[src/rtl/logic_unit_pipe.sv]
// Registered WIDTH-bit bitwise logic unit with accumulate mode and a single
// valid/ready output stage.
module logic_unit_pipe #(
  parameter int unsigned WIDTH = 4,
  parameter int unsigned CNT_W = 8
) (
  input  logic             clk,
  input  logic             rst,
  input  logic             in_valid,
  output logic             in_ready,
  input  logic [2:0]       in_op,
  input  logic             in_acc,
  input  logic [WIDTH-1:0] in_a,
  input  logic [WIDTH-1:0] in_b,
  output logic             out_valid,
  input  logic             out_ready,
  output logic [WIDTH-1:0] out_result,
  output logic             out_zero,
  output logic             out_parity,
  output logic [CNT_W-1:0] op_count
);

  logic [WIDTH-1:0] acc_q;
  logic [WIDTH-1:0] result_q;
  logic [WIDTH-1:0] result_d;
  logic [WIDTH-1:0] operand_b;
  logic             valid_q;
  logic             zero_q;
  logic             parity_q;
  logic [CNT_W-1:0] count_q;
  logic             accept;

  assign in_ready = !valid_q || out_ready;
  assign accept   = in_valid && in_ready;

  // Accumulator is read pre-update, so chained in_acc ops work at full rate.
  always_comb begin
    operand_b = in_acc ? acc_q : in_b;
    result_d  = '0;
    unique case (in_op)
      3'b000: result_d = ~in_a;
      3'b001: result_d = in_a & operand_b;
      3'b010: result_d = in_a | operand_b;
      3'b011: result_d = in_a ^ operand_b;
      3'b100: result_d = ~(in_a & operand_b);
      3'b101: result_d = ~(in_a | operand_b);
      3'b110: result_d = ~(in_a ^ operand_b);
      3'b111: result_d = in_a;
    endcase
  end

  always_ff @(posedge clk or posedge rst) begin
    if (rst) begin
      valid_q  <= 1'b0;
      result_q <= '0;
      zero_q   <= 1'b1;
      parity_q <= 1'b0;
      acc_q    <= '0;
      count_q  <= '0;
    end else if (accept) begin
      valid_q  <= 1'b1;
      result_q <= result_d;
      zero_q   <= ~|result_d;
      parity_q <= ^result_d;
      acc_q    <= result_d;
      count_q  <= count_q + CNT_W'(1);
    end else if (out_ready) begin
      // Transfer without a new accept: result and flags hold their last value.
      valid_q  <= 1'b0;
    end
  end

  assign out_valid  = valid_q;
  assign out_result = result_q;
  assign out_zero   = zero_q;
  assign out_parity = parity_q;
  assign op_count   = count_q;

endmodule

[config.mk]
export PLATFORM = ihp-sg13g2
export DESIGN_NAME = logic_unit_pipe
export DESIGN_NICKNAME = d
export VERILOG_FILES = /design/src/rtl/logic_unit_pipe.sv
export SDC_FILE = /design/constraint.sdc
export NUM_CORES = 1
export LEC_CHECK = 0
export BUFFER_PORTS_ARGS = -buffer_cell sg13g2_buf_4
export CORE_AREA = 18 18 81 84
export DETAILED_ROUTE_END_ITERATION = 10
export DIE_AREA = 0 0 99 102
export PLACE_DENSITY_LB_ADDON = 0.25
export SLEW_MARGIN = 20
export SYNTH_ARGS = -nofsm -noshare
export SYNTH_HDL_FRONTEND = slang
export SYNTH_SLANG_ARGS = --single-unit
[constraint.sdc]
create_clock -name clk -period 3.6 [get_ports clk]
set_input_delay 0 -clock clk [delete_from_list [all_inputs] [get_ports clk]]
set_output_delay 0 -clock clk [all_outputs]
set_load 0.01 [all_outputs]
[ihp-sg13g2_excerpts/config.mk]
# Excerpt of ihp-sg13g2/config.mk
# The design's config.mk overrides what is set with ?=.
export DONT_USE_CELLS += \
sg13g2_lgcp_1 \
sg13g2_sighold \
sg13g2_slgcp_1 \
sg13g2_dfrbp_2
export CORE_MARGIN ?= 17.5
export PLACE_DENSITY ?= 0.65
export MIN_ROUTING_LAYER    ?= Metal2
export MAX_ROUTING_LAYER    ?= Metal5
[ihp-sg13g2_excerpts/tech.lef]
# Excerpt of ihp-sg13g2/lef/sg13g2_tech.lef
LAYER Metal1
  TYPE ROUTING ;
  DIRECTION HORIZONTAL ;
  PITCH 0.42 ;
  WIDTH 0.16 ;
END Metal1
LAYER Metal2
  TYPE ROUTING ;
  DIRECTION VERTICAL ;
  PITCH 0.48 ;
  WIDTH 0.20 ;
END Metal2
LAYER Metal3
  TYPE ROUTING ;
  DIRECTION HORIZONTAL ;
  PITCH 0.42 ;
  WIDTH 0.20 ;
END Metal3
LAYER Metal4
  TYPE ROUTING ;
  DIRECTION VERTICAL ;
  PITCH 0.48 ;
  WIDTH 0.20 ;
END Metal4
LAYER Metal5
  TYPE ROUTING ;
  DIRECTION HORIZONTAL ;
  PITCH 0.42 ;
  WIDTH 0.20 ;
END Metal5
# Excerpt of ihp-sg13g2/lef/sg13g2_stdcell.lef
SITE CoreSite
  CLASS CORE ;
  SIZE 0.48 BY 3.78 ;
END CoreSite
[ihp-sg13g2_excerpts/setRC.tcl]
# Excerpt of ihp-sg13g2/setRC.tcl
# Resistance in kohm and capacitance in pF, per um of wire. Final timing uses extracted values instead.
set_layer_rc -layer Metal2 -resistance 2.53519E-03 -capacitance 1.69121E-04
set_layer_rc -layer Metal3 -resistance 1.54329E-03 -capacitance 1.82832E-04
set_layer_rc -layer Metal4 -resistance 6.31424E-04 -capacitance 1.66454E-04
set_layer_rc -layer Metal5 -resistance 6.84051E-04 -capacitance 8.57431E-05
set_wire_rc -signal -resistance 2.07259E-03 -capacitance 1.73072E-04
set_wire_rc -clock -resistance 2.48603E-03 -capacitance 1.44812E-04
[ihp-sg13g2_excerpts/cells.lib]
/* Parts of the Liberty data used for synthesis and timing (excerpt, values as in the source). It
   holds, for a selection of cell families, the type with the most total area after synthesis (run
   1). It also covers part of the worst setup path after layout (run 1). Delay tables are given for
   some arcs of that path. Of an arc's conditions, only those that set its delay on the path are
   kept. The other tables are samples, cut to their first index points. Everything else is left out.
   */
/* ihp-sg13g2/lib/sg13g2_stdcell_typ_1p20V_25C.lib */
library (sg13g2_stdcell_typ_1p20V_25C) {
  delay_model : table_lookup;
  capacitive_load_unit (1,pf);
  leakage_power_unit : "1pW";
  time_unit : "1ns";
  voltage_unit : "1V";
  input_threshold_pct_fall : 50;
  input_threshold_pct_rise : 50;
  nom_temperature : 25;
  nom_voltage : 1.2;
  output_threshold_pct_fall : 50;
  output_threshold_pct_rise : 50;
  slew_lower_threshold_pct_fall : 20;
  slew_lower_threshold_pct_rise : 20;
  slew_upper_threshold_pct_fall : 80;
  slew_upper_threshold_pct_rise : 80;
  operating_conditions (sg13g2_stdcell_typ_1p20V_25C) {
    process : 1;
    temperature : 25;
    voltage : 1.2;
  }
  lu_table_template (TIMING_DELAY_7x7ds1) {
    variable_1 : input_net_transition;
    variable_2 : total_output_net_capacitance;
  }
  power_lut_template (passive_POWER_7x1ds1) {
    variable_1 : input_transition_time;
  }
  cell (sg13g2_a22oi_1) {
    area : 10.8486;
    pin (Y) {
      direction : "output";
      function : "!((A1*A2)+(B1*B2))";
      timing () {
        related_pin : "A1";
        timing_sense : negative_unate;
        timing_type : combinational;
        when : "(A2 * B1)";
        cell_rise (TIMING_DELAY_7x7ds1) {
          index_1 ("0.0186, 0.0966, 0.174, 0.3294, 0.6408, 1.263, 2.5074");
          index_2 ("0.001, 0.0234, 0.039, 0.0648, 0.108, 0.18, 0.3");
          values ( \
            "0.0540753, 0.18555, 0.275741, 0.42466, 0.673304, 1.08868, 1.77972", \
            "0.082028, 0.218856, 0.30942, 0.458536, 0.708053, 1.12288, 1.8149", \
            "0.0986505, 0.246579, 0.337953, 0.48735, 0.737021, 1.15301, 1.84438", \
            "0.11957, 0.295256, 0.392474, 0.545019, 0.79541, 1.21098, 1.90293", \
            "0.143134, 0.372397, 0.485575, 0.65223, 0.911946, 1.33081, 2.02332", \
            "0.166266, 0.481339, 0.623826, 0.822824, 1.11447, 1.55669, 2.25885", \
            "0.194289, 0.6241, 0.817698, 1.07641, 1.43095, 1.94219, 2.70033" \
          );
        }
      }
    }
    pin (A1) {
      direction : "input";
      capacitance : 0.00310361;
    }
    pin (A2) {
      direction : "input";
      capacitance : 0.00309569;
    }
    pin (B1) {
      direction : "input";
      capacitance : 0.00303787;
    }
    pin (B2) {
      direction : "input";
      capacitance : 0.00301539;
    }
  }
  cell (sg13g2_dfrbpq_1) {
    area : 48.9888;
    cell_leakage_power : 510.516;
    pin (Q) {
      direction : "output";
      function : "IQ";
    }
    pin (CLK) {
      direction : "input";
      capacitance : 0.00276968;
      internal_power () {
        rise_power (passive_POWER_7x1ds1) {
          index_1 ("0.0186, 0.0966, 0.174");
          values ( \
            "0.0110468, 0.0106605, 0.0106869" \
          );
        }
      }
    }
    pin (D) {
      direction : "input";
      capacitance : 0.00141962;
    }
    pin (RESET_B) {
      direction : "input";
      capacitance : 0.00508666;
    }
    ff (IQ,IQN) {
      clear : "RESET_B'";
      clocked_on : "CLK";
      next_state : "D";
    }
  }
  cell (sg13g2_mux2_1) {
    area : 18.144;
    cell_leakage_power : 246.339;
    pin (X) {
      direction : "output";
      function : "(!S*A0)+(S*A1)";
    }
    pin (A0) {
      direction : "input";
      capacitance : 0.00278055;
    }
    pin (A1) {
      direction : "input";
      capacitance : 0.00288461;
    }
    pin (S) {
      direction : "input";
      capacitance : 0.00505031;
    }
  }
  cell (sg13g2_mux2_2) {
    area : 19.9584;
    pin (X) {
      direction : "output";
      function : "(!S*A0)+(S*A1)";
      timing () {
        related_pin : "A1";
        timing_sense : positive_unate;
        timing_type : combinational;
        cell_rise (TIMING_DELAY_7x7ds1) {
          index_1 ("0.0186, 0.0966, 0.174, 0.3294, 0.6408, 1.263, 2.5074");
          index_2 ("0.001, 0.0468, 0.078, 0.1296, 0.216, 0.36, 0.6");
          values ( \
            "0.0843377, 0.16754, 0.211775, 0.283649, 0.40349, 0.602932, 0.935083", \
            "0.120523, 0.205087, 0.24939, 0.321278, 0.441184, 0.640608, 0.972725", \
            "0.146316, 0.233833, 0.278277, 0.350322, 0.470109, 0.669583, 1.00252", \
            "0.183788, 0.277485, 0.322087, 0.393781, 0.513864, 0.713195, 1.04567", \
            "0.23547, 0.342214, 0.387084, 0.459445, 0.578984, 0.778433, 1.1104", \
            "0.306741, 0.430994, 0.479458, 0.552198, 0.670938, 0.869606, 1.20215", \
            "0.393769, 0.545916, 0.600439, 0.675748, 0.79607, 0.993623, 1.32538" \
          );
        }
      }
    }
    pin (A0) {
      direction : "input";
      capacitance : 0.00277208;
    }
    pin (A1) {
      direction : "input";
      capacitance : 0.00287527;
    }
    pin (S) {
      direction : "input";
      capacitance : 0.00504218;
    }
  }
  cell (sg13g2_nand2_1) {
    area : 7.2576;
    cell_leakage_power : 81.2456;
    pin (Y) {
      direction : "output";
      function : "!(A*B)";
    }
    pin (A) {
      direction : "input";
      capacitance : 0.00288593;
    }
    pin (B) {
      direction : "input";
      capacitance : 0.00297812;
    }
  }
  cell (sg13g2_nor3_1) {
    area : 9.072;
    cell_leakage_power : 95.0841;
    pin (Y) {
      direction : "output";
      function : "!(A+B+C)";
    }
    pin (A) {
      direction : "input";
      capacitance : 0.00301098;
    }
    pin (B) {
      direction : "input";
      capacitance : 0.00302226;
    }
    pin (C) {
      direction : "input";
      capacitance : 0.00289876;
    }
  }
  cell (sg13g2_xnor2_1) {
    area : 14.5152;
    cell_leakage_power : 194.767;
    pin (Y) {
      direction : "output";
      function : "!(A^B)";
      timing () {
        related_pin : "B";
        timing_sense : positive_unate;
        timing_type : combinational;
        when : "A";
        cell_fall (TIMING_DELAY_7x7ds1) {
          index_1 ("0.0186, 0.0966, 0.174, 0.3294, 0.6408, 1.263, 2.5074");
          index_2 ("0.001, 0.0234, 0.039, 0.0648, 0.108, 0.18, 0.3");
          values ( \
            "0.0719399, 0.16319, 0.226812, 0.332832, 0.510714, 0.807499, 1.30246", \
            "0.103958, 0.197621, 0.261463, 0.36738, 0.544958, 0.841922, 1.3369", \
            "0.124748, 0.219568, 0.283388, 0.389361, 0.566959, 0.863857, 1.35867", \
            "0.154555, 0.252014, 0.315671, 0.421833, 0.598694, 0.895938, 1.39053", \
            "0.19492, 0.296388, 0.360298, 0.466335, 0.643191, 0.939194, 1.43381", \
            "0.244924, 0.354675, 0.419307, 0.524735, 0.701758, 0.997893, 1.49123", \
            "0.304219, 0.432399, 0.497355, 0.60497, 0.782212, 1.07803, 1.5721" \
          );
        }
      }
    }
    pin (A) {
      direction : "input";
      capacitance : 0.00562179;
    }
    pin (B) {
      direction : "input";
      capacitance : 0.00508831;
    }
  }
}
After elaboration in Yosys (flattened, before gate mapping):

Cells that the tools add are included.

* logic and storage cells: 32
* register bits after elaboration: 15

* mux-type cells: 4
* reduce and logical (&&, ||, !) cells: 8
* eq/ne operators: 7
* add/sub/neg operators: 1
* bitwise operators: 7

Operators with widths (count)
* one-hot mux 4 bit (8 select lines): 1
* inverter 4 bit: 4
* equality test 3 bit (second input constant): 4
* adder 8 x 1 -> 8 bit (second input constant): 1
* equality test 3 x 2 -> 1 bit (second input constant): 2
* AND 4 bit: 1
* two-way mux 4 bit: 1
* OR 4 bit: 1
* OR reduction 4 bit: 1
* parity 4 bit: 1
* bitwise XOR 4 bit: 1
* equality test 3 x 1 -> 1 bit (second input constant): 1
* zero test 3 bit: 1
* zero test 1 bit: 2
* two-way mux 1 bit: 2
* nonzero test 2 bit: 1
* logical AND 1 bit: 1
* logical OR 1 bit: 1

Depth between registers and ports, before layout:

Gate-level depths: netlist (run 1).

* depth in word-level cells: 6
* mapped depth: 8
* depth with buffers taken out: 7

Least setup slack after synthesis (run 1):

No wires, ideal clock.

* path kind: reg-to-reg
* start point: register, netlist name out_result[0]
* end point: register parity_q (netlist: out_parity)
* setup slack: 2.401 ns
* stages on the path, launching flop included: 8
* data arrival time: 1.070 ns
* period minus slack after synthesis: 1.199 ns
* buffers on the path: 0
* path through: dfrbpq_1 > mux2_2 > mux2_1 > a22oi_1 > nand4_1 > xnor2_1 > xnor2_1 > o21ai_1

RTL lines
* to (signal assigned): line 64 `parity_q <= ^result_d;`
* to (decl): line 29 `logic parity_q;`

Cells and area after synthesis (run 1), for the excerpt's cell types:

Instances and area
* dfrbpq_1: count 15, total area 734.8 µm²
* nor3_1: count 15, total area 136.1 µm²
* xnor2_1: count 9, total area 130.6 µm²
* mux2_1: count 7, total area 127.0 µm²
* mux2_2: count 5, total area 99.8 µm²
* nand2_1: count 9, total area 65.3 µm²
* a22oi_1: count 3, total area 32.5 µm²
* types not in the excerpt (21): count 51, total area 480.8 µm²
* total: count 114, total area 1807.0 µm²

Slew, load and delay along the final worst setup path (run 1):

Loads are pin plus wire capacitance. Wire resistance can move a delay away from a plain table lookup.

* path kind: reg-to-reg
* clock arrival at the launching flip-flop: 0.1797 ns

Arcs
* dfrbpq_1: pins CLK to Q, edge in and out rise to rise, input wire delay 0.0000 ns, slew at the input 0.0497 ns, fanout 3, load 0.0133 pF, arc delay 0.2072 ns
* mux2_2: pins A1 to X, edge in and out rise to rise, input wire delay 0.0001 ns, slew at the input 0.0627 ns, fanout 6, load 0.0295 pF, arc delay 0.1567 ns
* mux2_1: pins S to X, edge in and out rise to fall, input wire delay 0.0006 ns, slew at the input 0.0786 ns, fanout 1, load 0.0037 pF, arc delay 0.1723 ns
* a22oi_1: pins A1 to Y, edge in and out fall to rise, input wire delay 0.0000 ns, slew at the input 0.0402 ns, fanout 1, load 0.0039 pF, arc delay 0.0792 ns
* nand4_1: pins D to Y, edge in and out rise to fall, input wire delay 0.0000 ns, slew at the input 0.0734 ns, fanout 3, load 0.0200 pF, arc delay 0.2538 ns
* xnor2_1: pins A to Y, edge in and out fall to fall, input wire delay 0.0004 ns, slew at the input 0.2452 ns, fanout 1, load 0.0054 pF, arc delay 0.1650 ns
* xnor2_1: pins B to Y, edge in and out fall to fall, input wire delay 0.0000 ns, slew at the input 0.0733 ns, fanout 1, load 0.0052 pF, arc delay 0.1119 ns
* o21ai_1: pins A2 to Y, edge in and out fall to rise, input wire delay 0.0001 ns, slew at the input 0.0560 ns, fanout 1, load 0.0016 pF, arc delay 0.0769 ns

* data arrival time: 1.4039 ns
* data required time: 3.6586 ns
* setup slack: 2.2546 ns

==> qor.txt, run 1 <==
Status: complete, no violations
Max-fanout violation count: 0
Crit path depth: 7
Synth Warn #: 1
Fin Clk Skew: 0.00346 ns
Setup WS pre-CTS: 2.26 ns
FF-to-FF setup slack: 2.25 ns
IO Port Bufs: 31
Syn Nets: 130
Distinct cells, synth: 28
Via count: 907
R2r worst-path depth: 7
DRC: 0
Vias in the first global route: 954
CTS Buf Count: 5
Clk pwr share: 12.0%
# rows: 17
Worst-Skew Late Latency: 0.18 ns
Critical setup path kind: reg -> reg
Clock slew at reported path FFs: 0.05 ns
Final period util: 37.4%
Largest net degree at the start of global routing: 9
Tmin final: 1.35 ns
Comb power frac: 30.0%
Area of the multi-input gates: 1010 um2
Synth Instances: 114
Routability cong.: 0.501
Mapped Area: 1810 um2
Worst reg2reg path startpoint: out_result[0]
Grt ovf: 0
Critical Path RT: 3.66 ns
Die Footprint: 10100 um2
Max frequency: 0.743 GHz
DP HPWL: 2960 um
Total Neg Setup Slack: 0 ns
NetSw: 136 uW
Total GRT Usage: 5.59%
First-pass iteration count of the detailed router: 4
CP Launch Type: register
Sequential cell fraction of total power: 58.0%
# Taps: 0
Design Power: 559 uW
Rel. slew slack: 90.2%
Initial drt markers: 50
Register area: 735 um2
Internal power: 423 uW
Global-route wire length before repair: 6090 um
N_diodes: 0
Total Wirelength: 3570 um
Core area: 4010 um2
Syn Area/Cell: 15.9 um2
DR WL/cell: 23.3 um
TritonCTS clock tree: built
Worst path top cell family by delay: multiplexers
CP max-delay cell: nand4_1
R2r endpoint: out_parity
Number of synthesized register bits: 15
Setup bufs post-CTS: 0
Maxcap violations: 0
Nets: 170
CP bufs+invs: 0
CTS H-tree depth: 2
Layout cell share with drive strength beyond 1: 28.1%
Commonest non-fill, non-tap cell in the layout: buf_4
Max IR drop VDD: 2470 uV
End of the critical path: out_parity
Post-synthesis mux area share: 12.6%
Max clock buf depth: 2
Die width: 99 um
CP cell instances: mux2_2 -> mux2_1 -> a22oi_1 -> nand4_1 -> xnor2_1 -> xnor2_1 -> o21ai_1
CTS hold repair buffers: 1
# IOs: 32
Vias/cell: 5.93
CP arrival: 1.40 ns
Worst-Margin Slew: 0.245 ns
Largest stage delay on the critical path: 0.25 ns
Post-synthesis xor/xnor area fraction: 8.84%
Clk Tree Root Cell: buf_2
PwrDens: 241 nW/um2
CTS resizes: 0
Main synth FF type: dfrbpq_1
Setup violations, final: 0
Hold Violations, Final: 0
Worst setup margin: 2.25 ns
Area fraction in compound gates after synthesis: 4.31%
CP dominant cell by count: xnor2_1
Worst setup startpoint: out_result[0]
Post-synthesis sequential area ratio: 40.7%
ANT nets after route: 0
Die height: 102 um
RSZ-0062 raised after global routing: no
# fillers: 214
Final slew viol count: 0
Initial core utilization: 45.1%
Switch share: 24.3%
CP Capture Type: register
Post-synthesis simple-gate area fraction: 29.9%
Combinational family with the most area after synthesis: simple AND/OR/NAND/NOR gates
Initial antenna violation count: 0
P_leak: 123 nW
Area grow syn2layout: 28.4%
Commonest non-fill, non-tap cells in the layout: 31 x buf_4, 15 x nor3_1, 15 x dfrbpq_1
CTS Sinks: 15
Hold Path Class: in -> reg
Crit path max fanout: 6
==> layer usage <==
| metal | wire length [um] | track usage, % | vias to the layer above |
|---|---|---|---|
| Metal1 | - | - | 486 |
| Metal2 | 2050 | 15.1 | 399 |
| Metal3 | 1430 | 7.95 | 22 |
| Metal4 | 91 | 0 | 0 |
| Metal5 | 0 | 0 | - |
==> power groups by stage <==
stage	registers, mW	clock network [mW]	logic [mW]
finish	0.324	0.0670	0.168
global placement	0.325	0	0.167
floorplan	0.329	0	0.0755
detailed placement	0.328	0	0.170
global route	0.330	0.0773	0.185
CTS	0.325	0.0697	0.172
==> per-stage QoR <==
stage | util [%] | area, um2 | hold slack, ns | std cells
6_report | 57.9 | 2320 | 0.0594 | 153
5_1_grt | 57.9 | 2320 | 0.0442 | 153
4_1_cts | 57.9 | 2320 | 0.0479 | 153
3_5_place_dp | 56.2 | 2250 | 0.167 | 146
3_3_place_gp | 56.2 | 2250 | 0.166 | 146
2_1_floorplan | - | 1810 | 0.0961 | 114
==> flip-flops by register name, summed over array words and instances, names as in the netlist <==
signal / count
out_result: 4
out_zero: 1
out_valid: 1
op_count: 8
out_parity: 1
==> synthesized netlist by cell type (2+ instances only) <==
library cell	instances	area (um2)
mux2_1	7	127
mux2_2	5	99.8
nor4_1	2	21.8
nand4_1	4	43.5
buf_2	2	18.1
xor2_1	2	29.0
inv_1	5	27.2
nand2b_1	6	54.4
dfrbpq_1	15	735
a21oi_1	3	27.2
nor3_1	15	136
a22oi_1	3	32.5
and2_1	4	36.3
xnor2_1	9	131
nand3_1	3	27.2
o21ai_1	2	18.1
nand2_1	9	65.3
nor2_1	8	58.1
==> worst min path at each step <==
stage                    from         to  depth (start not counted)
floorplan           out_ready   in_ready                          1
global placement     in_valid  out_valid                          2
detailed placement   in_valid  out_valid                          2
CTS                 out_ready  out_valid                          3
global route        out_ready  out_valid                          3
finish              out_ready  out_valid                          3
==> worst min-delay path: stages <==
cell and delay (ns):
buf_4 0.06, nand2b_1 0.09, nand2b_1 0.06
==> cell type report <==
| type | instances | share of cell area [%] |
|---|---|---|
| clock buffer | 5 | 1.95 |
| clock inverter | 1 | 0.235 |
| inverter | 5 | 1.17 |
| multi-input combinational | 90 | 43.3 |
| sequential | 15 | 31.7 |
| timing repair buffer | 37 | 21.7 |
==> kinds of logic after synthesis <==
group	count (synthesis)
compound gates	8
xor+xnor	11
buf+inv	9
flops	15
mux	12
simple gates	59
Note: power is estimated with default switching activity, not from simulation.
==> run 2, diff against run 1 <==
- clock period: 3.6 -> 1.25 ns (I/O delays scaled with it)
==> run 2 against run 1 <==
- count of clock-buffer cells in the layout did not move
- total power grew to 3.0 times the previous value
- die area is the same
- hold slack improved by 0.015 ns
- critical path type unchanged
- critical endpoint unchanged
==> qor.txt, run 2 (synthesis results as in run 1) <==
DP HPWL: 3090 um (+4.5%)
N_diodes: 0 (unchanged)
Critical Path RT: 1.30 ns (-2.36 ns)
Routability cong.: 0.497 (-0.82%)
Via count: 976 (+7.6%)
Commonest non-fill, non-tap cell in the layout: buf_4
Worst-Skew Late Latency: 0.18 ns (about the same)
# Taps: 0 (unchanged)
Metal3 GRT Util: 8.40% (+0.45 points)
ANT nets after route: 0 (unchanged)
Critical setup path kind: reg -> reg
Total Neg Setup Slack: 0 ns (unchanged)
Fin Hold WS: 0.0744 ns (+0.0150 ns)
Hold_sp: out_ready
Total GRT Usage: 5.68% (+0.094 points)
Utilization after layout: 61.8% (+3.9 points)
Grt ovf: 0 (unchanged)
Status: complete, no violations
PwrDens: 669 nW/um2 (+180%)
Largest net degree at the start of global routing: 9 (unchanged)
RSZ-0062 raised after global routing: yes
Hold Violations, Final: 0 (unchanged)
CP Launch Type: register
GR Layer Usage Metal4: 0% (unchanged)
Metal2 Use GR: 15.0% (-0.14 points)
Hold path endpoint: out_valid
Final period util: 96.9% (+60 points)
Initial core utilization: 45.1% (unchanged)
Die height: 102 um (unchanged)
Area of the multi-input gates: 1030 um2 (+2.2%)
Hold Path Class: in -> reg
# IOs: 32 (unchanged)
R2r endpoint: out_parity
Layout cell share with drive strength beyond 1: 30.6% (+2.5 points)
Max FFs per register: 8 (unchanged)
DR WL/cell: 22.6 um (-3.3%)
Commonest non-fill, non-tap cells in the layout: 31 x buf_4, 17 x buf_1, 15 x nor3_1
Global-route wire length before repair: 6210 um (+1.9%)
CP arrival: 1.26 ns (-0.14 ns)
Busiest layer in global routing: Metal2
Rel. slew slack: 91.9% (+1.7 points)
Total Wirelength: 3840 um (+7.4%)
Die Footprint: 10100 um2 (unchanged)
Initial drt markers: 49 (-2.0%)
Worst reg2reg path startpoint: out_result[3]
R2r worst-path depth: 7 (unchanged)
Worst hold path cell count: 3 (unchanged)
Core area: 4010 um2 (unchanged)
Vias/cell: 5.74 (-3.2%)
Max IR drop VDD: 4350 uV (+76%)
Final slew viol count: 0 (unchanged)
Tmin final: 1.21 ns (-0.134 ns)
Die width: 99 um (unchanged)
TritonCTS clock tree: built
# rows: 17 (unchanged)
Initial antenna violation count: 0 (unchanged)
Crit path max fanout: 2 (-4)
Max frequency: 0.826 GHz (+11%)
Max-fanout violation count: 0 (unchanged)
Register area: 738 um2 (+0.49%)
Maxcap violations: 0 (unchanged)
Worst-Margin Slew: 0.202 ns (-0.0429 ns)
DRC: 0 (unchanged)
Clk Tree Root Cell: buf_2
First-pass iteration count of the detailed router: 4 (unchanged)
Max clock buf depth: 2 (unchanged)
P_leak: 112 nW (-8.8%)
IO Port Bufs: 31 (unchanged)
Area grow syn2layout: 37.1%
CP Capture Type: register
CTS H-tree depth: 2 (unchanged)
CTS Sinks: 15 (unchanged)
Setup violations, final: 0 (unchanged)
Vias in the first global route: 979 (+2.6%)
Fin Clk Skew: 0.00536 ns (+0.00190 ns)
FF-to-FF setup slack: 0.04 ns (-2.22 ns)
Clock slew at reported path FFs: 0.05 ns (about the same)
# fillers: 219 (+2.3%)
Nets: 187 (+10%)
CTS Buf Count: 5 (unchanged)
==> run 2: stage by stage <==
stage	area (um2)	instances	setup slack (ns)	power [mW]
3_3_place_gp	2330	157	0.0154	1.44
4_1_cts	2410	164	0.00304	1.65
6_report	2480	170	0.0390	1.66
5_1_grt	2480	170	-0.0642	1.76
3_5_place_dp	2330	157	-0.0116	1.46
2_1_floorplan	1810	114	0.0515	1.17
==> run 2: cell type report <==
| class | instances | share of cell area, % |
|---|---|---|
| sequential | 15 | 29.8 |
| timing repair buffer | 54 | 25.6 |
| clock buffer | 5 | 1.83 |
| multi-input combinational | 90 | 41.4 |
| clock inverter | 1 | 0.220 |
| inverter | 5 | 1.10 |
==> run 2: critical path: stages (launching register included) <==
cell and delay, ns:
dfrbpq_1 0.18, mux2_2 0.12, mux2_1 0.16, a22oi_1 0.09, nand4_1 0.18, xnor2_1 0.15
xnor2_1 0.11, o21ai_1 0.09
==> run 2: how the worst max path moves through the flow <==
stage	start	endpoint	slack, ns	cells after the start
after CTS	out_result[1]	out_parity	0.003	7
after detailed placement	out_result[2]	out_zero	-0.01	7
after global placement	out_result[2]	out_zero	0.02	7
after floorplan	out_result[0]	out_parity	0.05	7
final	out_result[3]	out_parity	0.04	7
after global routing	out_result[3]	out_parity	-0.06	7
==> run 2: power breakdown <==
group | switching, mW | internal [mW]
Sequential | 0.0817 | 0.847
Clock | 0.106 | 0.0813
Combinational | 0.211 | 0.330
Total | 0.399 | 1.26
==> run 2: what timing repair did <==
item	4_1_cts	5_1_grt
hold buffers	1	0
setup buffers	0	6
resized for setup	1	7
pin swaps	1	8
setup endpoints to repair	1	2
endpoints found under the hold margin	1	0
==> run 2: metal layers <==
layer	wire length, um	vias up
Metal1	-	521
Metal2	2170	441
Metal3	1600	14
Metal4	65	0
Metal5	0	-
